--- src/rtl/mux_gate_pkg.sv ---
// Shared op-code constants and the op_sel type for the mux-based gate bank.
package mux_gate_pkg;

    typedef logic [1:0] op_sel_t;

    localparam op_sel_t OP_AND  = 2'b00;
    localparam op_sel_t OP_NAND = 2'b01;
    localparam op_sel_t OP_NOR  = 2'b10;
    localparam op_sel_t OP_RSVD = 2'b11;

endpackage

--- src/rtl/mux_gate_bank_mux2.sv ---
// Bitwise 2:1 multiplexer primitive; every gate in the bank is built from this.
module mux2 #(
    parameter int WIDTH = 1
) (
    input  logic [WIDTH-1:0] sel,
    input  logic [WIDTH-1:0] d0,
    input  logic [WIDTH-1:0] d1,
    output logic [WIDTH-1:0] o
);

    for (genvar i = 0; i < WIDTH; i++) begin : g_bit
        assign o[i] = sel[i] ? d1[i] : d0[i];
    end

endmodule

--- src/rtl/mux_gate_bank.sv ---
// Registered AND/NAND/NOR bank built purely from mux2 cells, plus an
// op-selected result y. One-cycle latency, accepts a new input every cycle.
module mux_gate_bank
    import mux_gate_pkg::*;
#(
    parameter int WIDTH = 1
) (
    input  logic             clk,
    input  logic             rst_n,
    input  logic             in_valid,
    input  logic [WIDTH-1:0] a,
    input  logic [WIDTH-1:0] b,
    input  op_sel_t          op_sel,
    output logic             out_valid,
    output logic [WIDTH-1:0] x_and,
    output logic [WIDTH-1:0] x_nand,
    output logic [WIDTH-1:0] x_nor,
    output logic [WIDTH-1:0] y
);

    logic [WIDTH-1:0] w_ones;
    logic [WIDTH-1:0] w_zeros;
    logic [WIDTH-1:0] w_nb;
    logic [WIDTH-1:0] w_and;
    logic [WIDTH-1:0] w_nand;
    logic [WIDTH-1:0] w_nor;
    logic [WIDTH-1:0] w_y_lo;
    logic [WIDTH-1:0] w_y_hi;
    logic [WIDTH-1:0] w_y;

    logic             r_out_valid;
    logic [WIDTH-1:0] r_x_and;
    logic [WIDTH-1:0] r_x_nand;
    logic [WIDTH-1:0] r_x_nor;
    logic [WIDTH-1:0] r_y;

    assign w_ones  = '1;
    assign w_zeros = '0;

    mux2 #(.WIDTH(WIDTH)) u_inv  (.sel(b), .d0(w_ones),  .d1(w_zeros), .o(w_nb));
    mux2 #(.WIDTH(WIDTH)) u_and  (.sel(a), .d0(w_zeros), .d1(b),       .o(w_and));
    mux2 #(.WIDTH(WIDTH)) u_nand (.sel(a), .d0(w_ones),  .d1(w_nb),    .o(w_nand));
    mux2 #(.WIDTH(WIDTH)) u_nor  (.sel(a), .d0(w_nb),    .d1(w_zeros), .o(w_nor));

    // Two-level select tree: op_sel[0] picks within each pair, op_sel[1] picks the pair.
    mux2 #(.WIDTH(WIDTH)) u_sel_lo (
        .sel({WIDTH{op_sel[0]}}), .d0(w_and), .d1(w_nand), .o(w_y_lo)
    );
    mux2 #(.WIDTH(WIDTH)) u_sel_hi (
        .sel({WIDTH{op_sel[0]}}), .d0(w_nor), .d1(w_zeros), .o(w_y_hi)
    );
    mux2 #(.WIDTH(WIDTH)) u_sel_top (
        .sel({WIDTH{op_sel[1]}}), .d0(w_y_lo), .d1(w_y_hi), .o(w_y)
    );

    always_ff @(posedge clk or negedge rst_n) begin
        if (!rst_n) begin
            r_out_valid <= 1'b0;
            r_x_and     <= '0;
            r_x_nand    <= '0;
            r_x_nor     <= '0;
            r_y         <= '0;
        end else begin
            r_out_valid <= in_valid;
            if (in_valid) begin
                r_x_and  <= w_and;
                r_x_nand <= w_nand;
                r_x_nor  <= w_nor;
                r_y      <= w_y;
            end
        end
    end

    assign out_valid = r_out_valid;
    assign x_and     = r_x_and;
    assign x_nand    = r_x_nand;
    assign x_nor     = r_x_nor;
    assign y         = r_y;

endmodule

--- config.mk ---
export PLATFORM = asap7
export DESIGN_NAME = mux_gate_bank
export DESIGN_NICKNAME = d
export VERILOG_FILES = /design/src/rtl/mux_gate_pkg.sv /design/src/rtl/mux_gate_bank_mux2.sv /design/src/rtl/mux_gate_bank.sv
export SDC_FILE = /design/constraint.sdc
export NUM_CORES = 1
export LEC_CHECK = 0
export ABC_AREA = 1
export BUFFER_PORTS_ARGS = -buffer_cell BUFx2_ASAP7_75t_R
export CORE_AREA = 1 1 5.1 5.3
export CORNER = BC
export DETAILED_ROUTE_END_ITERATION = 7
export DIE_AREA = 0 0 6.1 6.3
export PLACE_DENSITY_LB_ADDON = 0.1
export SETUP_SLACK_MARGIN = 20.0
export SLEW_MARGIN = 20
export SYNTH_ARGS = -nofsm -noshare
export SYNTH_HDL_FRONTEND = slang
export SYNTH_SLANG_ARGS = --single-unit
--- constraint.sdc ---
# times in ps, capacitances in fF
create_clock -name clk -period 108 [get_ports clk]
set_input_delay 10.8 -clock clk [delete_from_list [all_inputs] [get_ports clk]]
set_output_delay 10.8 -clock clk [all_outputs]
set_load 1 [all_outputs]
Word-level counts from Yosys, hierarchy flattened
Cells that the tools add are included.
{ "totals": {"reg_bits": 5, "input_bits": 7, "output_inout_bits": 5, "wordCells": 12} }
{ "op_classes": {"n_mux": 7} }
{ "ops": {"columns": ["op", "count"], "rows": [
  ["$mux 1", 7]
]} }

Logic depth before layout (Yosys ltp)
Gate-level depths: netlist of the first run.
{ "depth": {"ltp_word": 4, "depth_mapped": 3, "ltp_nobuf": 3} }

Hierarchy
A second synthesis of the first run with hierarchy kept.
{ "hier_totals": {"cells_unflattened": 49, "hier_area_um2": 6.576} }
{ "by_module_without_submodules": {"columns": ["mod", "n_inst", "cells_per_inst", "area_each_um2", "seq_area_each_um2"], "rows": [
  ["mux_gate_bank", 1, 21, 3.514, 1.895],
  ["mux2", 7, 4, 0.437, 0.000]
]} }

Worst setup path after synthesis of the first run
Ideal clock, no wire load.
{ "synth_timing": {"path_kind": "reg-to-reg", "startpoint": "reg, netlist name y", "endpoint": "reg r_y (netlist: y)", "setup_time_ps": 15.0, "arrival_ps": 61.0, "required_time_ps": 93.0, "slack_ps": 32.0, "path_stages_with_launch": 4, "path_buffers": 0, "period_less_slack_ps": 76.0, "cell_sequence": "DFFASRHQNx1 -> INVx1 -> NAND2x1 -> OAI21x1"} }
{ "synth_lines": {"columns": ["item", "line", "rtl"], "rows": [
  ["end signal, assigned", "mux_gate_bank.sv:69", "r_y <= w_y;"],
  ["end, declared", "mux_gate_bank.sv:35", "logic [WIDTH-1:0] r_y;"]
]} }

Final worst setup path of the first run
{ "layout_timing": {"startpoint": "reg r_x_nor (netlist: x_nor)", "endpoint": "out x_nor"} }
{ "layout_lines": {"columns": ["item", "line", "rtl"], "rows": [
  ["start, declared", "mux_gate_bank.sv:34", "logic [WIDTH-1:0] r_x_nor;"],
  ["start signal, assigned", "mux_gate_bank.sv:68", "r_x_nor <= w_nor;"],
  ["end, declared", "mux_gate_bank.sv:17", "output logic [WIDTH-1:0] x_nor,"]
]} }
No word-level cell between the ends.

==> metrics.txt, run 1 <==
outcome=finished clean; sum of negative setup slack=0 ps; Placeable Area=around 16 sq um; Max Cap Viol=0; number of slew-limit violations in the final report=0; areal power density over the cells=just over 30000 nW/um^2; number of cells on the critical path=2; via count of the first global-routing pass=between 300 and 400; Overflow after GRT=0; power consumption=about 0.00019 W; fraction of post-synthesis cell area in the top cell type by area=around 54%; post-route DRC violation count=0; CP required=slightly below 100 ps; CP delay by family, top=flip-flops; first-pass iteration count of the detailed router=1; final clock period utilization by the worst path=around 93%; logic depth of the worst register-to-register path=3; via count=about 280; sequential area share after synthesis=about 54%; RD Place Congestion=about 0.47; Top-Level Pins=12; routed wire length=approximately 65 microns; DR WL/cell=between 0.8 and 0.9 microns; critical-path cell list=INVx1 -> BUFx3; Starting Density=a little over a fifth; unrepaired setup endpoints after global routing=true; synthesis-stage register bit count=5; distinct cell type count of the synthesized netlist=10; NetSw=between 0.00005 and 0.00006 W; Horiz. Die Dim=just over 6 microns; Nets=58; leakage power=2.641 nW; most common cell in the synthesized netlist=INVx1; clk slew on worst S/H paths=about 9.0 ps; number of clock sinks=5; final hold viol count=0; largest net degree at the start of global routing=6; number of placement rows=15; number of DRC violations after detailed-routing iteration 0=0; fraction of layout cells with a size suffix above 1=between 40% and 50%; Max-slew headroom=92.46%; Final HPWL DP=~56 microns; cell at the root of the clock tree=BUFx2; Fin Clk Skew=0 ps; proportion of power drawn by flip-flops and latches=around a third; Tightest Pin Transition=roughly 24 ps; clock network fraction of design power=40.0%; Bufs on Longest Clock Path=2; insertion delay to the later sink of the worst-skew pair=about 26 ps; post-detailed-route count of antenna-violating nets=0; netlist area before placement=roughly 3.5 sq um; Setup-failing EPs final=0; cell internal power dissipation=between 0.0001 and 0.00015 W; # placed instances=69; Die Outline Area=a little under 40 sq um; startpoint type of the worst setup path=flip-flop; total number of yosys warnings=1; synthesis-to-layout area growth=81.15%; most frequently used flop master after synthesis=DFFASRHQNx1; critical path endpoint category=output pin; switch share=about 28%; cell type of the slowest stage on the worst timing path=DFFASRHQNx1; CTS tree=done; buffers and inverters on the worst path=2; total global-route track usage=around 2.7%; via-per-instance ratio=~3.5; average cell area after synthesis=between 0.1 and 0.15 sq um; number of buffers inserted during clock tree synthesis=3; largest area contributor in the netlist=DFFASRHQNx1; part of the power in combinational logic=around a quarter; sequential standard cell area=between 1.5 and 2 sq um; die span in y=approximately 6.3 microns; post-layout instance count excluding filler cells=80; post-synthesis instance total=24; min-delay worst type=in -> async; multi-input gate area in the final layout=~1.3 sq um; maximum clock frequency=9935 MHz; fill cell instance count of the final layout=slightly below 100; critical path data arrival time=around 90 ps; critical-path maximum fanout=2; cell types with the highest counts after synthesis=INVx1, DFFASRHQNx1, AOI21x1; wire length of the first global-routing pass=approximately 120 microns; count of input and output buffers=11; share of async-settable or async-resettable flops after synthesis=100.0%; Worst path max stage delay=around 42 ps; worst IR drop on VDD=around 4.3 mV; time the final worst path needs with I/O delays and setup=100.7 ps; Inserted Diodes=0; H-tree Lvls=1; cell types with the largest area share after synthesis=DFFASRHQNx1, AOI21x1, INVx1, OAI21x1, AO21x1; category of the critical setup timing path=reg -> out
## area by class of cell
cell class,count,area share (%)
multi-input combinational,11,19.86
tap,30,13.86
tie,5,3.464
inverter,7,5.543
timing repair buffer,18,22.63
clock buffer,4,4.619
sequential,5,30.02
## power groups by stage
stage	clock [W]	combinational, W	sequential [W]
floorplan	0	0.0000193	0.0000652
global placement	0	0.0000370	0.0000655
detailed placement	0	0.0000373	0.0000656
CTS	0.0000777	0.0000499	0.0000642
global route	0.0000808	0.0000534	0.0000643
finish	0.0000764	0.0000503	0.0000641
## path summary, 6_finish.rpt
check,start,slack (ps),endpoint
worst max-delay path,x_nor,7,x_nor
worst min-delay path,rst_n,2,out_valid
worst max register to register,x_nor,18,x_nor
worst min register to register,x_nand,49,x_nand
max in group asynchronous,rst_n,95,x_and
min in group clk,in_valid,3,out_valid
## per-stage QoR
| step | instance area [sq um] | util (%) | hold slack (ps) | setup WS [ps] |
|---|---|---|---|---|
| 2_1_floorplan | 3.660 | - | -6.104 | 31.97 |
| 3_3_place_gp | 5.336 | 32.53 | 11.94 | 27.30 |
| 6_report | 6.313 | 38.49 | 1.773 | 7.343 |
| 3_5_place_dp | 5.336 | 32.53 | 12.23 | 26.45 |
| 5_1_grt | 6.313 | 38.49 | 0.9877 | 4.023 |
| 4_1_cts | 6.255 | 38.13 | 1.811 | 6.645 |
## repair_timing
action | in CTS | in global routing
setup buffers | 3 | 0
hold buffers | 4 | 0
pin swaps | 0 | 1
endpoints found under the hold margin | 7 | 0
gates resized for setup | 5 | 1
endpoints found under the setup margin | 5 | 7
## worst reg2reg max path, stage delays in order (launching register included)
cell and delay [ps]:
DFFASRHQNx1 42, BUFx3 17, NOR2x1 7, AO21x1 12
## cells in the final DEF, fill, tap and decap left out, types with 2 or more instances in the layout
cell type and instances:
INVx1 6, BUFx3 8, AO21x1 2, TIEHIx1 5, AOI21x1 3, BUFx2 14, NOR2x1 2, DFFASRHQNx1 5
OAI21x1 2
## cells by family (layout without fill, tap and decap cells)
family / after synthesis / count (layout) / share of synthesized area [%]
buf+inv: 7 / 29 / 10.04
other cells: 1 / 5 / 1.255
flops: 5 / 5 / 54.39
xor+xnor: 1 / 1 / 5.021
compound gates: 7 / 7 / 21.76
simple gates: 3 / 3 / 7.531
## metal layers
layer | up-vias | wire, microns | global-route usage, %
M7 | - | 0 | 0
M6 | 0 | 0 | 0
M5 | 0 | 6 | 3.264
M4 | 7 | 6 | 1.491
M3 | 14 | 29 | 4.475
M2 | 142 | 23 | 4.536
M1 | 115 | - | -
## registers in the layout, indices dropped and copies added (netlist names)
signal,flops
out_valid,1
x_and,1
y,1
x_nand,1
x_nor,1
(Power assumes the default switching activity.)
==> run 2, diff against run 1 <==
--- a/config.mk
+++ b/config.mk
@@ -5,7 +5,6 @@
 export SDC_FILE = /design/constraint.sdc
 export NUM_CORES = 1
 export LEC_CHECK = 0
-export ABC_AREA = 1
 export BUFFER_PORTS_ARGS = -buffer_cell BUFx2_ASAP7_75t_R
 export CORE_AREA = 1 1 5.1 5.3
 export CORNER = BC
==> constraint.sdc (replaced) <==
# times in ps, capacitances in fF
create_clock -name clk -period 108 [get_ports clk]
set_input_delay 10.8 -clock clk [delete_from_list [all_inputs] [get_ports clk]]
set_output_delay 10.8 -clock clk [all_outputs]
set_load 10 [all_outputs]
==> metrics.txt, run 2 <==
Worst path max stage delay=42 ps (about the same); Worst R2R Start=y (was x_nor); Final HPWL DP=55.40 microns (was 56.30 microns); outcome=complete, but fails checks (was finished clean); final clock period utilization by the worst path=100.6% (was 93.20%); most common cell after layout, fill and taps aside=BUFx2 (unchanged); total number of yosys warnings=1 (unchanged); wire length of the first global-routing pass=111 microns (was 123 microns); areal power density over the cells=31680 nW/um^2 (was 30220 nW/um^2); sum of negative setup slack=-1.001 ps (was 0 ps); switch share=33.47% (was 28.33%); unrepaired setup endpoints after global routing=true (unchanged); share of async-settable or async-resettable flops after synthesis=100.0% (unchanged); critical-path maximum fanout=2 (unchanged); critical path endpoint category=output pin (unchanged); post-route DRC violation count=0 (unchanged); routed wire length=64 microns (was 65 microns); post-detailed-route count of antenna-violating nets=0 (unchanged); synthesis-stage register bit count=5 (unchanged); CP delay by family, top=flip-flops (unchanged); cell at the root of the clock tree=BUFx2 (unchanged); critical path launch point=y (was x_nor); CTS tree=done (unchanged); leakage power=3.308 nW (was 2.641 nW); largest net degree at the start of global routing=7 (was 6); CP required=97 ps (about the same); startpoint type of the worst setup path=flip-flop (unchanged); Fin Clk Skew=0 ps (unchanged); placed instance area=5.555 sq um (was 5.336 sq um); violations in the final reports=setup timing; Tightest Pin Transition=22.80 ps (was 24.13 ps); cell internal power dissipation=0.0001429 W (was 0.0001367 W); critical path data arrival time=98 ps (was 90 ps); # placed instances=72 (was 69); Die Outline Area=38.43 sq um (unchanged); Max Cap Viol=0 (unchanged); synthesis-to-layout area growth=84.53% (was 81.15%); final non-filler cell area=6.780 sq um (was 6.313 sq um); Inserted Diodes=0 (unchanged); number of slew-limit violations in the final report=0 (unchanged); post-layout instance count excluding filler cells=83 (was 80); via-per-instance ratio=3.518 (was 3.475); cell types with the highest counts after synthesis=INVx1, DFFASRHQNx1, AND3x1 (was INVx1, DFFASRHQNx1, AOI21x1); DR WL/cell=0.7711 microns (was 0.8125 microns); distinct cell type count of the synthesized netlist=12 (was 10); critical-path cell list=INVx1 -> BUFx6f (was INVx1 -> BUFx3); Nets=61 (was 58); Overflow after GRT=0 (unchanged); commonest cells after routing, fill and taps aside=BUFx2, INVx1, DFFASRHQNx1, TIEHIx1, BUFx6f (was BUFx2, BUFx3, INVx1, DFFASRHQNx1, TIEHIx1); most common cell in the synthesized netlist=INVx1 (unchanged); setup ws final=-0.6129 ps (was 7.343 ps); fraction of post-synthesis cell area in the top cell type by area=51.59% (was 54.39%); maximum clock frequency=9207 MHz (was 9935 MHz); sequential area share after synthesis=51.59% (was 54.39%); category of the critical setup timing path=reg -> out (unchanged); min-delay worst type=in -> reg (was in -> async); die span in y=6.300 microns (unchanged); Bufs on Longest Clock Path=2 (unchanged); number of DRC violations after detailed-routing iteration 0=1 (was 0); via count=292 (was 278); clock network fraction of design power=35.5% (was 40.0%); number of clock sinks=5 (unchanged); fraction of layout cells with a size suffix above 1=49.06% (was 48.00%); proportion of power drawn by flip-flops and latches=30.0% (was 33.6%); part of the power in combinational logic=34.5% (was 26.4%); RD Place Congestion=0.4573 (was 0.4741); post-synthesis instance total=27 (was 24); insertion delay to the later sink of the worst-skew pair=26 ps (about the same); total global-route track usage=2.504% (was 2.735%); Max-slew headroom=92.88% (was 92.46%); average cell area after synthesis=0.1361 sq um (was 0.1452 sq um); NetSw=0.00007188 W (was 0.00005406 W); largest area contributor in the netlist=DFFASRHQNx1 (unchanged); Placeable Area=16.40 sq um (unchanged); via count of the first global-routing pass=331 (was 310); FF-to-FF setup slack=9 ps (was 18 ps); final hold viol count=0 (unchanged); Setup-failing EPs final=2 (was 0); Top-Level Pins=12 (unchanged); logic depth of the worst register-to-register path=3 (unchanged); clk slew on worst S/H paths=9 ps (about the same); number of placement rows=15 (unchanged); Starting Density=22.40% (was 21.25%); cell types with the largest area share after synthesis=DFFASRHQNx1, INVx1, AND3x1, OA31x2, AO21x1 (was DFFASRHQNx1, AOI21x1, INVx1, OAI21x1, AO21x1); worst IR drop on VDD=6.271 mV (was 4.324 mV); buffers and inverters on the worst path=2 (unchanged); number of instances on the worst hold path=2; most frequently used flop master after synthesis=DFFASRHQNx1 (unchanged); RR Endpoint=y (was x_nor); Horiz. Die Dim=6.100 microns (unchanged); cell type of the slowest stage on the worst timing path=DFFASRHQNx1 (unchanged); number of buffers inserted during clock tree synthesis=3 (unchanged); time the final worst path needs with I/O delays and setup=108.6 ps (was 100.7 ps); first-pass iteration count of the detailed router=2 (was 1); endpoint of the worst hold path=out_valid; startpoint of the most critical hold path=in_valid; count of input and output buffers=11 (unchanged); H-tree Lvls=1 (unchanged); netlist area before placement=3.674 sq um (was 3.485 sq um)
==> run 2: worst reg2reg max path, stage delays in order, from the launching register on <==
cell         delay, ps
DFFASRHQNx1         42
BUFx3               17
NAND2x1              6
OA31x2              21
==> run 2: cells by family (layout without fill, tap and decap cells) <==
logic type	count (synthesis)	count (layout)	synth area share, %
AO/OA/AOI/OAI	5	5	17.06
buffers and inverters	8	30	9.524
flip-flops	5	5	51.59
other	1	5	1.190
AND/OR/NAND/NOR	8	8	20.63
==> run 2: through the flow <==
step	power (W)	utilization, %	worst slack (ps)	hold WS (ps)
floorplan	0.0001028	-	18.98	-6.104
global placement	0.0001202	33.87	15.50	11.91
detailed placement	0.0001207	33.87	14.88	12.24
CTS	0.0002164	41.33	-0.7646	1.737
global route	0.0002229	41.33	-5.002	0.6529
finish	0.0002148	41.33	-0.6129	1.684
==> run 2: worst max path at each step <==
| stage | endpoint | slack (ps) | cells past startpoint |
|---|---|---|---|
| after floorplan | x_and | 19 | 2 |
| after global placement | y | 15 | 4 |
| after detailed placement | y | 15 | 4 |
| after CTS | x_nor | -0.8 | 2 |
| after global routing | x_nor | -5 | 2 |
| final | y | -0.6 | 2 |
==> run 2: metal layers <==
| layer | part of all wire, % | track usage [%] | routed length, microns | up-vias |
|---|---|---|---|---|
| M7 | 0 | 0 | 0 | - |
| M6 | 0 | 0 | 0 | 0 |
| M5 | 7.8 | 2.829 | 5 | 0 |
| M4 | 17 | 1.950 | 11 | 6 |
| M3 | 39 | 4.150 | 25 | 15 |
| M2 | 34 | 3.715 | 22 | 144 |
| M1 | - | - | - | 127 |
==> run 2: layout make-up <==
type                       count  area, sq um
tie                            5       0.2187
sequential                     5        1.895
tap                           30       0.8748
multi-input combinational     13        1.385
clock buffer                   4       0.2916
timing repair buffer          18        1.735
fill                          93        9.623
inverter                       8       0.3791
==> run 2: power groups by stage <==
stage           Clock, W  Combinational (W)  Sequential (W)
2_1_floorplan          0          0.0000371       0.0000657
3_3_place_gp           0          0.0000543       0.0000660
3_5_place_dp           0          0.0000546       0.0000660
4_1_cts        0.0000772          0.0000747       0.0000644
5_1_grt        0.0000817          0.0000764       0.0000648
6_report       0.0000763          0.0000740       0.0000645
==> run 2: what timing repair did <==
| action | CTS | global route |
|---|---|---|
| setup buffers | 4 | 0 |
| hold endpoints to repair | 6 | 0 |
| hold buffers | 3 | 0 |
| setup endpoints to repair | 6 | 8 |
| pin swaps | 1 | 0 |
| resized for setup | 15 | 0 |
==> run 3, diff against run 2 <==
--- a/config.mk
+++ b/config.mk
@@ -10,7 +10,7 @@
 export CORNER = BC
 export DETAILED_ROUTE_END_ITERATION = 7
 export DIE_AREA = 0 0 6.1 6.3
-export PLACE_DENSITY_LB_ADDON = 0.1
+export PLACE_DENSITY = 0.5
 export SETUP_SLACK_MARGIN = 20.0
 export SLEW_MARGIN = 20
 export SYNTH_ARGS = -nofsm -noshare
==> metrics.txt, run 3 (synthesis gave the netlist of run 2 again) <==
outcome=complete, but fails checks (unchanged); violations in the final reports=setup timing (unchanged); CP required=97 ps (about the same); NetSw=0.00007109 W (was 0.00007188 W); unrepaired setup endpoints after global routing=true (unchanged); die span in y=6.300 microns (unchanged); Top-Level Pins=12 (unchanged); commonest cells after routing, fill and taps aside=BUFx2, INVx1, DFFASRHQNx1, TIEHIx1, BUFx6f (unchanged); Fin Clk Skew=0 ps (unchanged); Finished Core Util=41.33% (unchanged); routed wire length=60 microns (was 64 microns); post-route DRC violation count=0 (unchanged); via count=308 (was 292); Horiz. Die Dim=6.100 microns (unchanged); cell internal power dissipation=0.0001429 W (about the same); M3 WL=23 microns (was 25 microns); number of placement rows=15 (unchanged); Inserted Diodes=0 (unchanged); Starting Density=22.40% (unchanged); fraction of layout cells with a size suffix above 1=49.06% (unchanged); Final HPWL DP=52.90 microns (was 55.40 microns); time the final worst path needs with I/O delays and setup=108.7 ps (was 108.6 ps); Tightest Pin Transition=22.62 ps (was 22.80 ps); CTS tree=done (unchanged); M4 Routed Length=12 microns (was 11 microns); total global-route track usage=2.388% (was 2.504%); most common cell after layout, fill and taps aside=BUFx2 (unchanged); areal power density over the cells=31560 nW/um^2 (was 31680 nW/um^2); Setup-failing EPs final=1 (was 2); first-pass iteration count of the detailed router=1 (was 2); Max-slew headroom=92.93% (was 92.88%); critical path data arrival time=98 ps (about the same); Bufs on Longest Clock Path=2 (unchanged); Overflow after GRT=0 (unchanged); Max Cap Viol=0 (unchanged); wire length of the first global-routing pass=110 microns (was 111 microns); H-tree Lvls=1 (unchanged); proportion of power drawn by flip-flops and latches=30.1% (was 30.0%); final clock period utilization by the worst path=100.6% (about the same); final hold viol count=0 (unchanged); clk slew on worst S/H paths=9 ps (about the same); Placeable Area=16.40 sq um (unchanged); DP Worst Slack=15.72 ps (was 14.88 ps); RD Place Congestion=0.4573 (unchanged); number of clock sinks=5 (unchanged); setup ws final=-0.6731 ps (was -0.6129 ps); switch share=33.22% (was 33.47%); number of DRC violations after detailed-routing iteration 0=0 (was 1); critical-path maximum fanout=2 (unchanged); Nets=61 (unchanged); wire length on M2=19 microns (was 22 microns); cell at the root of the clock tree=BUFx2 (unchanged); largest net degree at the start of global routing=7 (unchanged); insertion delay to the later sink of the worst-skew pair=26 ps (about the same); maximum clock frequency=9202 MHz (was 9207 MHz); DR WL/cell=0.7229 microns (was 0.7711 microns); clock network fraction of design power=35.3% (was 35.5%); part of the power in combinational logic=34.7% (was 34.5%); number of slew-limit violations in the final report=0 (unchanged); Die Outline Area=38.43 sq um (unchanged); number of buffers inserted during clock tree synthesis=3 (unchanged); post-detailed-route count of antenna-violating nets=0 (unchanged); sum of negative setup slack=-0.6731 ps (was -1.001 ps); min-delay worst type=in -> reg (unchanged); worst IR drop on VDD=7.110 mV (was 6.271 mV); critical path endpoint category=output pin (unchanged); via count of the first global-routing pass=291 (was 331); leakage power=3.308 nW (unchanged); via-per-instance ratio=3.711 (was 3.518); category of the critical setup timing path=reg -> out (unchanged); startpoint type of the worst setup path=flip-flop (unchanged); count of input and output buffers=11 (unchanged); synthesis-to-layout area growth=84.53% (unchanged)
==> run 3: cell counts in the layout (fill, tap and decap cells not counted) <==
No cell type changed its count.
==> run 3: metal layers <==
layer,part of all wire [%],track usage [%]
M7,0,0
M6,0,0
M5,8.3,2.829
M4,20,1.606
M3,38,3.173
M2,32,4.639
==> run 3: final cells by class <==
class	count	area [sq um]
Fill cell	92	9.623
Sequential cell	5	1.895
Timing Repair Buffer	18	1.735
Multi-Input combinational cell	13	1.385
Tap cell	30	0.8748
Inverter	8	0.3791
Clock buffer	4	0.2916
Tie cell	5	0.2187
==> run 3: power by group through the flow <==
stage,Combinational (W),Sequential (W),Clock (W)
floorplan,0.0000371,0.0000657,0
global placement,0.0000544,0.0000660,0
detailed placement,0.0000544,0.0000662,0
CTS,0.0000747,0.0000644,0.0000762
global route,0.0000768,0.0000645,0.0000800
finish,0.0000742,0.0000643,0.0000754
==> run 3: critical path, stage by stage (launching register included) <==
cell and delay, ps:
DFFASRHQNx1 42, INVx1 11, BUFx6f 17
==> run 3: per-stage QoR <==
stage | power (W) | cells | instance area (sq um) | hold slack [ps]
2_1_floorplan | 0.0001028 | 31 | 3.878 | -6.104
3_3_place_gp | 0.0001205 | 72 | 5.555 | 11.61
3_5_place_dp | 0.0001206 | 72 | 5.555 | 11.54
4_1_cts | 0.0002153 | 83 | 6.780 | 1.532
5_1_grt | 0.0002214 | 83 | 6.780 | 1.104
6_report | 0.0002140 | 83 | 6.780 | 2.083
==> run 3: worst paths after layout <==
path | from | endpoint | slack (ps) | cells after the start
setup / recovery | x_nor | x_nor | -0.7 | 2
hold / removal | in_valid | out_valid | 2 | 2
setup reg to reg | y | y | 10 | 3
hold reg to reg | x_nand | x_nand | 49 | 2
max in group asynchronous | rst_n | x_nand | 95 | 3
min in group asynchronous | rst_n | out_valid | 2 | 3
==> run 3: repair_timing <==
action	CTS	global route
gates resized for setup	15	0
hold buffers	3	0
endpoints found under the setup margin	6	8
pin swaps	1	0
setup buffers	4	0
hold endpoints to repair	6	0
